### config.mk
export PLATFORM = asap7
export DESIGN_NAME = uart_can_frame_scheduler
export DESIGN_NICKNAME = d
export VERILOG_FILES = /design/src/rtl/bridge_pkg.sv /design/src/rtl/bridge_idle_timer.sv /design/src/rtl/uart_can_frame_scheduler.sv
export SDC_FILE = /design/constraint.sdc
export NUM_CORES = 1
export LEC_CHECK = 0
export BUFFER_PORTS_ARGS = -buffer_cell BUFx2_ASAP7_75t_R
export CORE_MARGIN = 1
export CORE_UTILIZATION = 54
export CORNER = WC
export CTS_CLUSTER_SIZE = 8
export DETAILED_ROUTE_END_ITERATION = 6
export GPL_ROUTABILITY_DRIVEN = 0
export PLACE_DENSITY = 0.87
export REMOVE_ABC_BUFFERS = 1
export SLEW_MARGIN = 20
export SYNTH_ARGS = -nofsm -noshare
export SYNTH_HDL_FRONTEND = slang
export SYNTH_HIERARCHICAL = 1
export SYNTH_MINIMUM_KEEP_SIZE = 0
export SYNTH_SLANG_ARGS = --single-unit
### constraint.sdc
# times in ps, capacitances in fF
create_clock -name clock -period 752 [get_ports clock]
set_input_delay 37.6 -clock clock [delete_from_list [all_inputs] [get_ports clock]]
set_output_delay 37.6 -clock clock [all_outputs]
set_load 1 [all_outputs]
### src/rtl/bridge_pkg.sv
// Shared definitions for the UART-to-CAN frame scheduler: state encoding,
// frame geometry and small helpers.
package bridge_pkg;

  localparam int CAN_MAX_BYTES = 8;
  localparam int CAN_ID_W      = 11;
  localparam int TIMEOUT_W     = 16;
  localparam int CAN_DLC_W     = 4;
  localparam int CAN_DATA_W    = 8 * CAN_MAX_BYTES;

  typedef enum logic [1:0] {
    ST_IDLE    = 2'd0,
    ST_COLLECT = 2'd1,
    ST_LOAD    = 2'd2,
    ST_WAIT    = 2'd3
  } state_t;

  // Saturating 8-bit increment, used by the dropped-byte counter.
  function automatic logic [7:0] sat_inc8(input logic [7:0] v);
    return (v == 8'hFF) ? v : v + 8'd1;
  endfunction

endpackage

### src/rtl/bridge_idle_timer.sv
// Idle-cycle timer: counts enabled cycles, saturates at all-ones, and flags
// expiry when this cycle would complete 'limit' idle cycles (limit 0 = never).
module bridge_idle_timer
  import bridge_pkg::*;
(
  input  logic                 clock,
  input  logic                 reset,
  input  logic                 clear,
  input  logic                 enable,
  input  logic [TIMEOUT_W-1:0] limit,
  output logic                 expired
);

  logic [TIMEOUT_W-1:0] r_count;
  logic [TIMEOUT_W:0]   w_next;

  // One extra bit so count+1 at saturation still compares correctly.
  assign w_next  = {1'b0, r_count} + {{TIMEOUT_W{1'b0}}, 1'b1};
  assign expired = enable && (limit != '0) && (w_next >= {1'b0, limit});

  // Idle counter: clear wins, otherwise count enabled cycles up to saturation.
  always_ff @(posedge clock) begin
    if (reset || clear) begin
      r_count <= '0;
    end else if (enable && (r_count != '1)) begin
      r_count <= w_next[TIMEOUT_W-1:0];
    end
  end

endmodule

### src/rtl/uart_can_frame_scheduler.sv
// Packs UART RX bytes into CAN frames of up to 8 bytes. A frame is launched
// when 8 bytes are collected or the line has been idle for cfg_timeout cycles.
//
// Handshakes: rx_byte_valid is a one-cycle pulse with no back-pressure (bytes
// that cannot be stored are counted in drop_count). can_load is a one-cycle
// pulse issued only while can_busy is low; frame fields stay stable until the
// transmitter returns the one-cycle can_done pulse, which frees the buffer.
module uart_can_frame_scheduler
  import bridge_pkg::*;
(
  input  logic                  clock,
  input  logic                  reset,
  input  logic                  rx_byte_valid,
  input  logic [7:0]            rx_byte,
  input  logic [CAN_ID_W-1:0]   cfg_can_id,
  input  logic [TIMEOUT_W-1:0]  cfg_timeout,
  input  logic                  can_busy,
  input  logic                  can_done,
  output logic                  can_load,
  output logic [CAN_ID_W-1:0]   can_id,
  output logic [CAN_DLC_W-1:0]  can_dlc,
  output logic [CAN_DATA_W-1:0] can_data,
  output logic                  frame_pending,
  output logic [7:0]            drop_count,
  output state_t                dbg_state
);

  state_t                r_state;
  logic [CAN_DLC_W-1:0]  r_count;
  logic [CAN_DATA_W-1:0] r_buf;
  logic                  r_can_load;
  logic [CAN_ID_W-1:0]   r_can_id;
  logic [CAN_DLC_W-1:0]  r_can_dlc;
  logic [CAN_DATA_W-1:0] r_can_data;
  logic [7:0]            r_drop_count;

  logic                  w_timer_en;
  logic                  w_timer_clear;
  logic                  w_expired;
  logic [2:0]            w_idx;
  logic [CAN_DATA_W-1:0] w_buf_store;

  // Timer runs only on idle COLLECT cycles; anything else restarts it.
  assign w_timer_en    = (r_state == ST_COLLECT) && !rx_byte_valid;
  assign w_timer_clear = !w_timer_en;

  bridge_idle_timer u_idle_timer (
    .clock   (clock),
    .reset   (reset),
    .clear   (w_timer_clear),
    .enable  (w_timer_en),
    .limit   (cfg_timeout),
    .expired (w_expired)
  );

  // Buffer with the incoming byte placed at slot 'count' (byte 0 in the MSBs).
  assign w_idx = r_count[2:0];
  always_comb begin
    w_buf_store = r_buf;
    w_buf_store[{3'd7 - w_idx, 3'b000} +: 8] = rx_byte;
  end

  // Frame scheduler FSM with registered frame fields and load strobe.
  always_ff @(posedge clock) begin
    if (reset) begin
      r_state      <= ST_IDLE;
      r_count      <= '0;
      r_buf        <= '0;
      r_can_load   <= 1'b0;
      r_can_id     <= '0;
      r_can_dlc    <= '0;
      r_can_data   <= '0;
      r_drop_count <= '0;
    end else begin
      case (r_state)
        ST_IDLE: begin
          if (rx_byte_valid) begin
            r_buf   <= {rx_byte, {(CAN_DATA_W-8){1'b0}}};
            r_count <= 4'd1;
            r_state <= ST_COLLECT;
          end
        end
        ST_COLLECT: begin
          if (rx_byte_valid) begin
            r_buf   <= w_buf_store;
            r_count <= r_count + 4'd1;
            if (r_count == 4'(CAN_MAX_BYTES - 1)) begin
              r_can_id   <= cfg_can_id;
              r_can_dlc  <= 4'(CAN_MAX_BYTES);
              r_can_data <= w_buf_store;
              r_can_load <= !can_busy;
              r_state    <= ST_LOAD;
            end
          end else if (w_expired) begin
            r_can_id   <= cfg_can_id;
            r_can_dlc  <= r_count;
            r_can_data <= r_buf;
            r_can_load <= !can_busy;
            r_state    <= ST_LOAD;
          end
        end
        ST_LOAD: begin
          // The strobe is high for exactly the one cycle before WAIT.
          if (r_can_load) begin
            r_can_load <= 1'b0;
            r_state    <= ST_WAIT;
          end else if (!can_busy) begin
            r_can_load <= 1'b1;
          end
          if (rx_byte_valid) begin
            r_drop_count <= sat_inc8(r_drop_count);
          end
        end
        ST_WAIT: begin
          if (can_done) begin
            // A byte landing with can_done opens the next frame immediately.
            if (rx_byte_valid) begin
              r_buf   <= {rx_byte, {(CAN_DATA_W-8){1'b0}}};
              r_count <= 4'd1;
              r_state <= ST_COLLECT;
            end else begin
              r_buf   <= '0;
              r_count <= '0;
              r_state <= ST_IDLE;
            end
          end else if (rx_byte_valid) begin
            r_drop_count <= sat_inc8(r_drop_count);
          end
        end
        default: r_state <= ST_IDLE;
      endcase
    end
  end

  assign can_load      = r_can_load;
  assign can_id        = r_can_id;
  assign can_dlc       = r_can_dlc;
  assign can_data      = r_can_data;
  assign drop_count    = r_drop_count;
  assign frame_pending = (r_state == ST_LOAD) || (r_state == ST_WAIT);
  assign dbg_state     = r_state;

endmodule

==> flow_summary.ini, run 1 <==
[drt]
ant_nets = 0
m4_length_um = 413
routedWlPerCell_um = 2.209
wl_m2_mm = 1.088
dr.pass1.iters = 4
remaining_drc_errors = 0
routed_via_density = 8.135
wl_mm = 3.176
drtIter0Drc = 338
topRoutingLayerUsed = M7
wl_m3_mm = 1.591
vias = 11700

[final_layout]
drive_gt1_share_pct = 42.25
finalInstanceArea_um2 = 163.1
final_cell_mix = BUFx2 (179), INVx1 (178), DFFHQNx1 (171), OA21x2 (80), OA211x2 (75)
stdcell_count = 1438
area_growth_syn_to_layout_pct = 9.215
nets = 1343
final_common_cell = BUFx2
diodes = 0

[global_route]
grt_pass1_wl_mm = 5.013
grt_pass1_vias = 10240
track_usage_pct = 10.95
grt_max_degree = 69
grt_overflow = 0

[floorplanning]
fp.dieArea_um2 = 347.1
initial_core_util_pct = 54.71
io_pins = 131
core_region_area_um2 = 273.0
die_w_um = 18.63
dieHeight_um = 18.63
rows = 61

[yosys]
ys_warn_count = 33
post_synth_num_cell_types = 44
postSynth.asyncResetShare_pct = 0
synth_seq_cells = 174
synthCells = 1234
avgSynthCellArea_um2 = 0.1210
synthFlopType = DFFHQNx1
ys_seq_area_share_pct = 33.97
syn_area_um2 = 149.4

[place]
place_ws_ps = 1.187
io_buffers = 130
placed_area_um2 = 153.3
hpwl_mm = 2.088
post-place-cells = 1375

[sta]
slew_viol_final = 0
hold_viol_final = 0
worstMarginPinSlew_ps = 244.1
post-route-period-util_pct = 97.57
setup_viol = 0
rsz0062_at_grt = no
timing.slew.headroom_pct = 23.72
min_period_ps = 733.7
hold_ws_ps = 4.671
setup_ws_ps = 18.29
fin_worst_skew_ps = 9.113
finalSetupTns_ps = 0
clock.fmax_mhz = 1363

[cts]
numCtsBuffers = 17
root_buffer = BUFx4
clk_path_buf_depth = 2
path_clk_slew_ps = 28
h-tree-depth = 4
cts_tree = built
numClockSinks = 174
clk_latency_ps = 128

[critical_path]
worstPathMaxFanout = 17
crit_required_ps = 856
cp-start-kind = flip-flop
critical_path_class = reg2reg
crit_arrival_ps = 838
endpoint_kind = flip-flop

[power_and_ir_drop]
powerDensity_nw_per_um2 = 2901
ir_worst_vdd_uv = 2062
p_leak_uw = 2.325

[job]
cap_violations = 0

[min_path]
hp-class = in2reg

[run_status]
outcome = finished, final reports clean
-- Yosys cell counts (14+ instances only) --
cell type	instances	area, um2
INVx1	182	7.961
OA211x2	75	8.748
DFFHQNx1	174	50.74
OR3x1	36	3.149
OAI21x1	33	3.849
OR2x2	14	1.225
AND4x1	19	1.939
AO32x1	16	1.866
AND2x2	61	5.336
BUFx2	111	8.092
AND5x1	18	2.100
AO22x2	60	8.748
OR4x1	63	6.430
BUFx3	19	1.662
AND3x1	49	4.287
OR5x1	22	2.566
OA21x2	80	8.165
AO21x1	71	6.211
NOR2x1	21	1.837
NAND2x1	35	3.062
-- path summary, 6_finish.rpt --
path | from | slack, ps | depth (start not counted) | end
setup reg to reg | u_idle_timer/r_count[11] | 18 | 12 | can_id[6]
hold / removal | cfg_can_id[5] | 5 | 4 | can_id[5]
setup / recovery | u_idle_timer/r_count[11] | 18 | 12 | can_id[6]
hold reg to reg | drop_count[7] | 89 | 1 | drop_count[7]
-- metrics by stage --
step           total power (uW)  utilization, %
2_1_floorplan             268.2               -
3_3_place_gp              284.5           56.16
3_5_place_dp              285.0           56.16
4_1_cts                   471.7           59.19
5_1_grt                   483.1           59.75
6_report                  473.3           59.75
-- area by class of cell --
type                    count  area [um2]
flip-flops and latches    174       50.78
clock buffers              20       4.126
well taps                 122       3.558
multi-input cells         731       78.57
inverters                 183       8.092
repair buffers            196       15.44
clock inverters            12       2.566
fillers                  1343       109.9
-- flip-flops by register name, indices dropped and copies added, names as in the netlist --
register              count
can_data                 64
r_buf                    64
u_idle_timer/r_count     16
can_id                   11
drop_count                8
can_dlc                   4
r_count                   4
dbg_state                 2
can_load                  1
-- what timing repair did --
action / in CTS / in global routing
hold buffers: 20 / 3
gates resized for setup: 1 / 4
pin swaps: 0 / 1
hold endpoints to repair: 23 / 3
endpoints found under the setup margin: 12 / 68
setup buffers: 1 / 2
gates cloned: 0 / 1
-- routing by layer --
metal  GRT usage [%]  up-vias
M2             25.38     6156
M6                 0        4
M4             3.058      112
M1                 -     4467
M3             22.53      953
M5             2.345        6
M7                 0        -
-- power breakdown --
part / internal [uW] / switching, uW
registers: 219 / 2.73
clock network: 99.5 / 92.9
logic: 21.4 / 35.2
-- worst max-delay path: stages (launching register included) --
cell and delay (ps):
DFFHQNx1 81, OR3x1 63, OR5x1 92, OA21x2 53
XOR2x2 52, AND4x1 48, OA211x2 43, OA31x2 42
INVx1 16, OR4x1 70, BUFx4f 51, NAND2x2 38
OA211x2 56
-- cells by family after synthesis --
kind of cell,after synthesis,share of synthesized area [%]
AOI/OAI and AO/OA,370,28.91
buffers and inverters,330,13.54
DFF,174,33.97
and+or+nand+nor,347,22.24
xor gates and xnor gates,10,1.074
adders and majority gates,3,0.2635
Note: power is estimated with default switching activity, not from simulation.
==> run 2: changes to the inputs <==
- CORE_UTILIZATION: 54 -> 55
- CTS_BUF_LIST: not set -> BUFx8_ASAP7_75t_R
- PLACE_DENSITY: 0.87 -> 0.88
==> run 2 against run 1 <==
Non-clock buffer count shrank 26. Final cell count shrank 2.0%. Critical path type unchanged. Routed wire length shrank 2.7%. Count of clock-buffer cells in the layout shrank 2. Total power shrank 9.4%. Clock power shrank 22%. Die area shrank 1.6%. Flip-flop and latch count is the same. Maximum frequency shrank 1.0%. Combinational power shrank 5.5%. Sequential share of layout area grew 0.97 points.
==> flow_summary.ini, run 2 (synthesized netlist as in run 1, its figures left out) <==
[run_status]
outcome = finished, final reports clean

[sta]
worstMarginPinSlew_ps = 234.5
timing.slew.headroom_pct = 26.73
post-route-period-util_pct = 98.60
hold_viol_final = 0
fin_worst_skew_ps = 6.635
setup_viol = 0
min_period_ps = 741.5
slew_viol_final = 0
clock.fmax_mhz = 1349
setup_ws_ps = 10.53
finalSetupTns_ps = 0

[drt]
vias = 11400
remaining_drc_errors = 0
wl_mm = 3.090
routedWlPerCell_um = 2.193
drtIter0Drc = 440
ant_nets = 0
dr.pass1.iters = 4
routed_via_density = 8.090

[place]
post-place-cells = 1371
hpwl_mm = 2.048
placed_area_um2 = 153.0
place_ws_ps = -26.75
io_buffers = 130

[global_route]
track_usage_pct = 10.71
m2_usage_pct = 24.77
grt_max_degree = 76
grt_pass1_wl_mm = 4.938
use_m3_pct = 21.81
grt_overflow = 0
grt_pass1_vias = 10210
use_m4_pct = 3.182
grt.busiest_layer = M2

[floorplanning]
core_region_area_um2 = 265.9
initial_core_util_pct = 56.17
io_pins = 131
rows = 60
fp.dieArea_um2 = 341.5
dieHeight_um = 18.48
die_w_um = 18.48

[critical_path]
crit_arrival_ps = 813
r2r-start = u_idle_timer/r_count[4]
endpoint_kind = flip-flop
worstPathMaxFanout = 33
cp-start-kind = flip-flop
cpMaxStageDelayCell = OR5x2
path_buf_inv = 2
rrSetupSlack_ps = 11
crit_required_ps = 824
r2r_end = can_data[29]
critical_path_class = reg2reg
path_delay_family = compound AO/OA/AOI/OAI gates
rr_worst_depth = 12
worstPathCellList = OR5x2 -> OR3x1 -> OA21x2 -> OA21x2 -> OA211x2 -> OA211x2 -> OA31x2 -> INVx1 -> OR4x1 -> AND3x2 -> BUFx6f -> AO22x2
crit_path_max_incr_delay_ps = 121

[cts]
path_clk_slew_ps = 27
h-tree-depth = 4
clk_path_buf_depth = 2
numCtsBuffers = 17
cts_tree = built
clk_latency_ps = 93
numClockSinks = 174
root_buffer = BUFx8

[power_and_ir_drop]
powerDensity_nw_per_um2 = 2712
power_uw = 429.0
ir_worst_vdd_uv = 1636
p_leak_uw = 2.235

[final_layout]
final_common_cell = INVx1
diodes = 0
stdcell_count = 1409
drive_gt1_share_pct = 41.04
final_cell_mix = INVx1 (179), DFFHQNx1 (171), BUFx2 (160), OA21x2 (80), OA211x2 (75)
finalInstanceArea_um2 = 158.2
nets = 1317
fill_cells = 1299
area_growth_syn_to_layout_pct = 5.905

[min_path]
hp-class = in2reg
min-delay-start = reset
hold_depth = 2
hold_end = drop_count[7]

[job]
cap_violations = 0
-- run 2: area by class of cell --
type                    count  area, um2  area share (%)
inverters                 183      8.092           5.115
multi-input cells         731      78.63           49.71
well taps                 120      3.499           2.212
repair buffers            170      12.71           8.037
clock inverters            13      1.327          0.8387
clock buffers              18      3.149           1.991
flip-flops and latches    174      50.78           32.10
-- run 2: how the worst max path moves through the flow --
stage,startpoint,end,slack (ps),cells past startpoint
finish,u_idle_timer/r_count[4],can_data[29],11,12
global route,u_idle_timer/r_count[4],can_data[51],-0.5,12
CTS,u_idle_timer/r_count[4],can_data[6],4,12
detailed placement,u_idle_timer/r_count[4],can_id[8],-27,12
global placement,u_idle_timer/r_count[4],can_id[1],-17,12
floorplan,u_idle_timer/r_count[0],can_data[0],-156,11
-- run 2: stage by stage --
| stage | hold WS, ps | util [%] |
|---|---|---|
| 2_1_floorplan | 28.92 | - |
| 3_3_place_gp | 78.91 | 57.53 |
| 3_5_place_dp | 79.76 | 57.53 |
| 4_1_cts | 0.2806 | 59.31 |
| 5_1_grt | 5.317 | 59.48 |
| 6_report | 6.487 | 59.48 |
-- run 2: timing repair --
action / CTS / global route
pin swaps: 0 / 3
setup buffers: 0 / 4
endpoints found under the hold margin: 1 / 1
gates cloned: 1 / 0
gates resized for setup: 3 / 3
setup endpoints to repair: 16 / 71
hold buffers: 1 / 1
-- run 2: routing by layer --
metal | part of all wire [%] | wire length (um)
M5 | 2.8 | 88
M6 | 0.065 | 2
M7 | 0 | 0
M4 | 14 | 420
M3 | 50 | 1551
M2 | 33 | 1026
-- run 2: worst reg2reg max path: stages, from the launching register on --
cell and delay (ps):
DFFHQNx1 94, OR5x2 121, OR3x1 62, OA21x2 32, OA21x2 36, OA211x2 53
OA211x2 51, OA31x2 42, INVx1 20, OR4x1 33, AND3x2 53, BUFx6f 44
AO22x2 80
-- run 2: report_power, final --
part	internal (uW)	switching (uW)	leakage [uW]	total [uW]
sequential	219	3.37	0.441	223
clock	70.1	80.7	0.0772	151
combinational	19.5	33.9	1.72	55.1
total	309	118	2.23	429
==> run 3: changes to the inputs <==
- ABC_AREA: not set -> 1
- CORE_UTILIZATION: 55 -> 56
- PLACE_DENSITY: 0.88 -> 0.89
==> run 3 against run 2 <==
Clock skew rose by 0.45 ps. Maximum frequency rose by 2.1%. Die area rose by 13%. Clock power barely moved. Non-clock buffer count rose by 16. Sequential share of layout area fell by 5.2 points. Sequential power rose by 12%. Register-to-register slack improved by 15 ps.
==> flow_summary.ini, run 3 <==
[sta]
setup_viol = 0
hold_viol_final = 0
timing.slew.headroom_pct = 27.78
worstMarginPinSlew_ps = 231.1
hold_ws_ps = 1.934
fin_worst_skew_ps = 7.082
setup_ws_ps = 25.89
min_period_ps = 726.1
slew_viol_final = 0
post-route-period-util_pct = 96.56
clock.fmax_mhz = 1377
rsz0062_at_grt = yes

[run_status]
outcome = finished, final reports clean

[drt]
topRoutingLayerUsed = M5
dr.pass1.iters = 4
wl_m2_mm = 1.171
m4_length_um = 345
wl_mm = 3.409
routed_via_density = 7.097
vias = 12390
wl_m3_mm = 1.793
routedWlPerCell_um = 1.952
ant_nets = 0
remaining_drc_errors = 0
drtIter0Drc = 247

[cts]
path_clk_slew_ps = 28
root_buffer = BUFx8
clk_path_buf_depth = 2
numCtsBuffers = 17
cts_tree = built
numClockSinks = 174
h-tree-depth = 4
clk_latency_ps = 95

[critical_path]
cpMaxStageDelayCell = DFFHQNx1
worstPathCellList = NOR2x1 -> NAND2x2 -> NOR2x2 -> BUFx6f -> AOI21x1 -> INVx1 -> AOI21x1 -> AOI21x1 -> NAND3x2 -> NOR2x1 -> NAND2x1 -> AOI21x1 -> INVx1 -> NAND2x1 -> NAND2x2 -> INVx4 -> BUFx10 -> NAND3x1 -> NOR2x1 -> NOR2x1
endpoint_kind = flip-flop
crit_path_max_incr_delay_ps = 98
path_buf_inv = 5
worstPathMaxFanout = 36
crit_arrival_ps = 799
crit_required_ps = 825
path_delay_family = simple AND/OR/NAND/NOR gates
cp-start-kind = flip-flop
critical_path_class = reg2reg

[floorplanning]
fp.dieArea_um2 = 387.5
io_pins = 131
core_region_area_um2 = 309.9
initial_core_util_pct = 56.52
rows = 65
dieHeight_um = 19.69
die_w_um = 19.69

[yosys]
synthFlopType = DFFHQNx1
yosysTopAreaCellShare_pct = 28.97
synthAdderAreaFrac_pct = 0
postSynth.asyncResetShare_pct = 0
synth_comb_area_leader = simple AND/OR/NAND/NOR gates
synthCells = 1500
ys_top_cells_by_area = DFFHQNx1 (29%), NAND2x1 (12%), AOI21x1 (12%), AO21x1 (9.8%), NOR2x1 (7.7%)
synthTopCellsByCount = NAND2x1 (248), INVx1 (204), AO21x1 (196), AOI21x1 (180), DFFHQNx1 (174)
avgSynthCellArea_um2 = 0.1168
syn_area_um2 = 175.2
post_synth_num_cell_types = 39
synth_compound_area_share_pct = 26.39
synthXorXnorAreaFrac_pct = 1.015
ys_seq_area_share_pct = 28.97
synthSimpleGateAreaFrac_pct = 32.19
yosys.area.top_type = DFFHQNx1
yosysMostFrequentCell = NAND2x1
synth_seq_cells = 174
ys_warn_count = 33

[final_layout]
diodes = 0
finalInstanceArea_um2 = 188.3
final_common_cell = NAND2x1
final_cell_mix = NAND2x1 (248), INVx1 (205), AO21x1 (196), AOI21x1 (180), DFFHQNx1 (174)
drive_gt1_share_pct = 19.80
nets = 1644
area_growth_syn_to_layout_pct = 7.516

[place]
hpwl_mm = 2.388
placed_area_um2 = 181.5
io_buffers = 130
place_ws_ps = 10.46

[global_route]
grt_overflow = 0
track_usage_pct = 10.77
grt_pass1_vias = 11780
grt_max_degree = 74
grt_pass1_wl_mm = 5.493

[power_and_ir_drop]
power_uw = 549.4
p_leak_uw = 2.397
powerDensity_nw_per_um2 = 2917
ir_worst_vdd_uv = 1495

[job]
cap_violations = 0

[min_path]
hp-class = in2reg
[run 3: cell types whose count changed after synthesis, moves of 70 or more]
cell | before | now
NAND2x1 | 35 | 248
AO21x1 | 71 | 196
NAND3x1 | 2 | 74
OA211x2 | 75 | 5
NOR2x1 | 21 | 155
AOI21x1 | 12 | 180
[run 3: per-stage QoR]
step / util (%) / TNS [ps] / cells
after floorplan: - / -41708 / 1399
after global placement: 58.56 / 0 / 1694
after global routing: 60.77 / -15.88 / 1746
after CTS: 60.43 / 0 / 1738
final: 60.77 / 0 / 1746
after detailed placement: 58.56 / 0 / 1694
[run 3: layout make-up]
cell class / instances / area [um2]
clock buffers: 18 / 3.149
repair buffers: 186 / 14.73
multi-input cells: 1010 / 104.4
fillers: 1612 / 121.6
inverters: 215 / 9.842
well taps: 130 / 3.791
flip-flops and latches: 174 / 50.74
clock inverters: 13 / 1.706
[run 3: cells by family after synthesis]
| family | Yosys count |
|---|---|
| AO/OA/AOI/OAI | 446 |
| XOR/XNOR | 11 |
| buffers and inverters | 316 |
| flip-flops | 174 |
| AND/OR/NAND/NOR | 553 |
[run 3: tightest hold or removal path, stage by stage]
cell	delay (ps)
BUFx2	23
BUFx2	27
OAI21x1	17
AOI21x1	13
[run 3: power breakdown]
| part | total [uW] | internal [uW] | switching [uW] |
|---|---|---|---|
| Combinational | 148 | 51.4 | 94.5 |
| Sequential | 249 | 238 | 11.1 |
| Clock | 153 | 70.2 | 82.2 |
| Total | 549 | 359 | 188 |
[run 3: final timing paths]
path | depth (start not counted) | to | slack, ps | startpoint
worst max register to register | 20 | can_data[52] | 26 | u_idle_timer/r_count[3]
worst min register to register | 1 | can_id[9] | 78 | can_id[9]
worst min-delay path | 4 | can_id[8] | 2 | cfg_can_id[8]
worst max-delay path | 20 | can_data[52] | 26 | u_idle_timer/r_count[3]
[run 3: layer usage]
layer	track usage (%)	vias to the layer above
M1	-	4956
M2	23.34	6568
M3	23.84	745
M4	2.346	123
M5	2.292	0
M6	0	0
M7	0	-
[run 3: timing repair]
| action | CTS | global route |
|---|---|---|
| resized for setup | 0 | 5 |
| endpoints found under the hold margin | 13 | 2 |
| hold buffers | 13 | 1 |
| setup buffers | 0 | 5 |
| setup endpoints to repair | 0 | 76 |
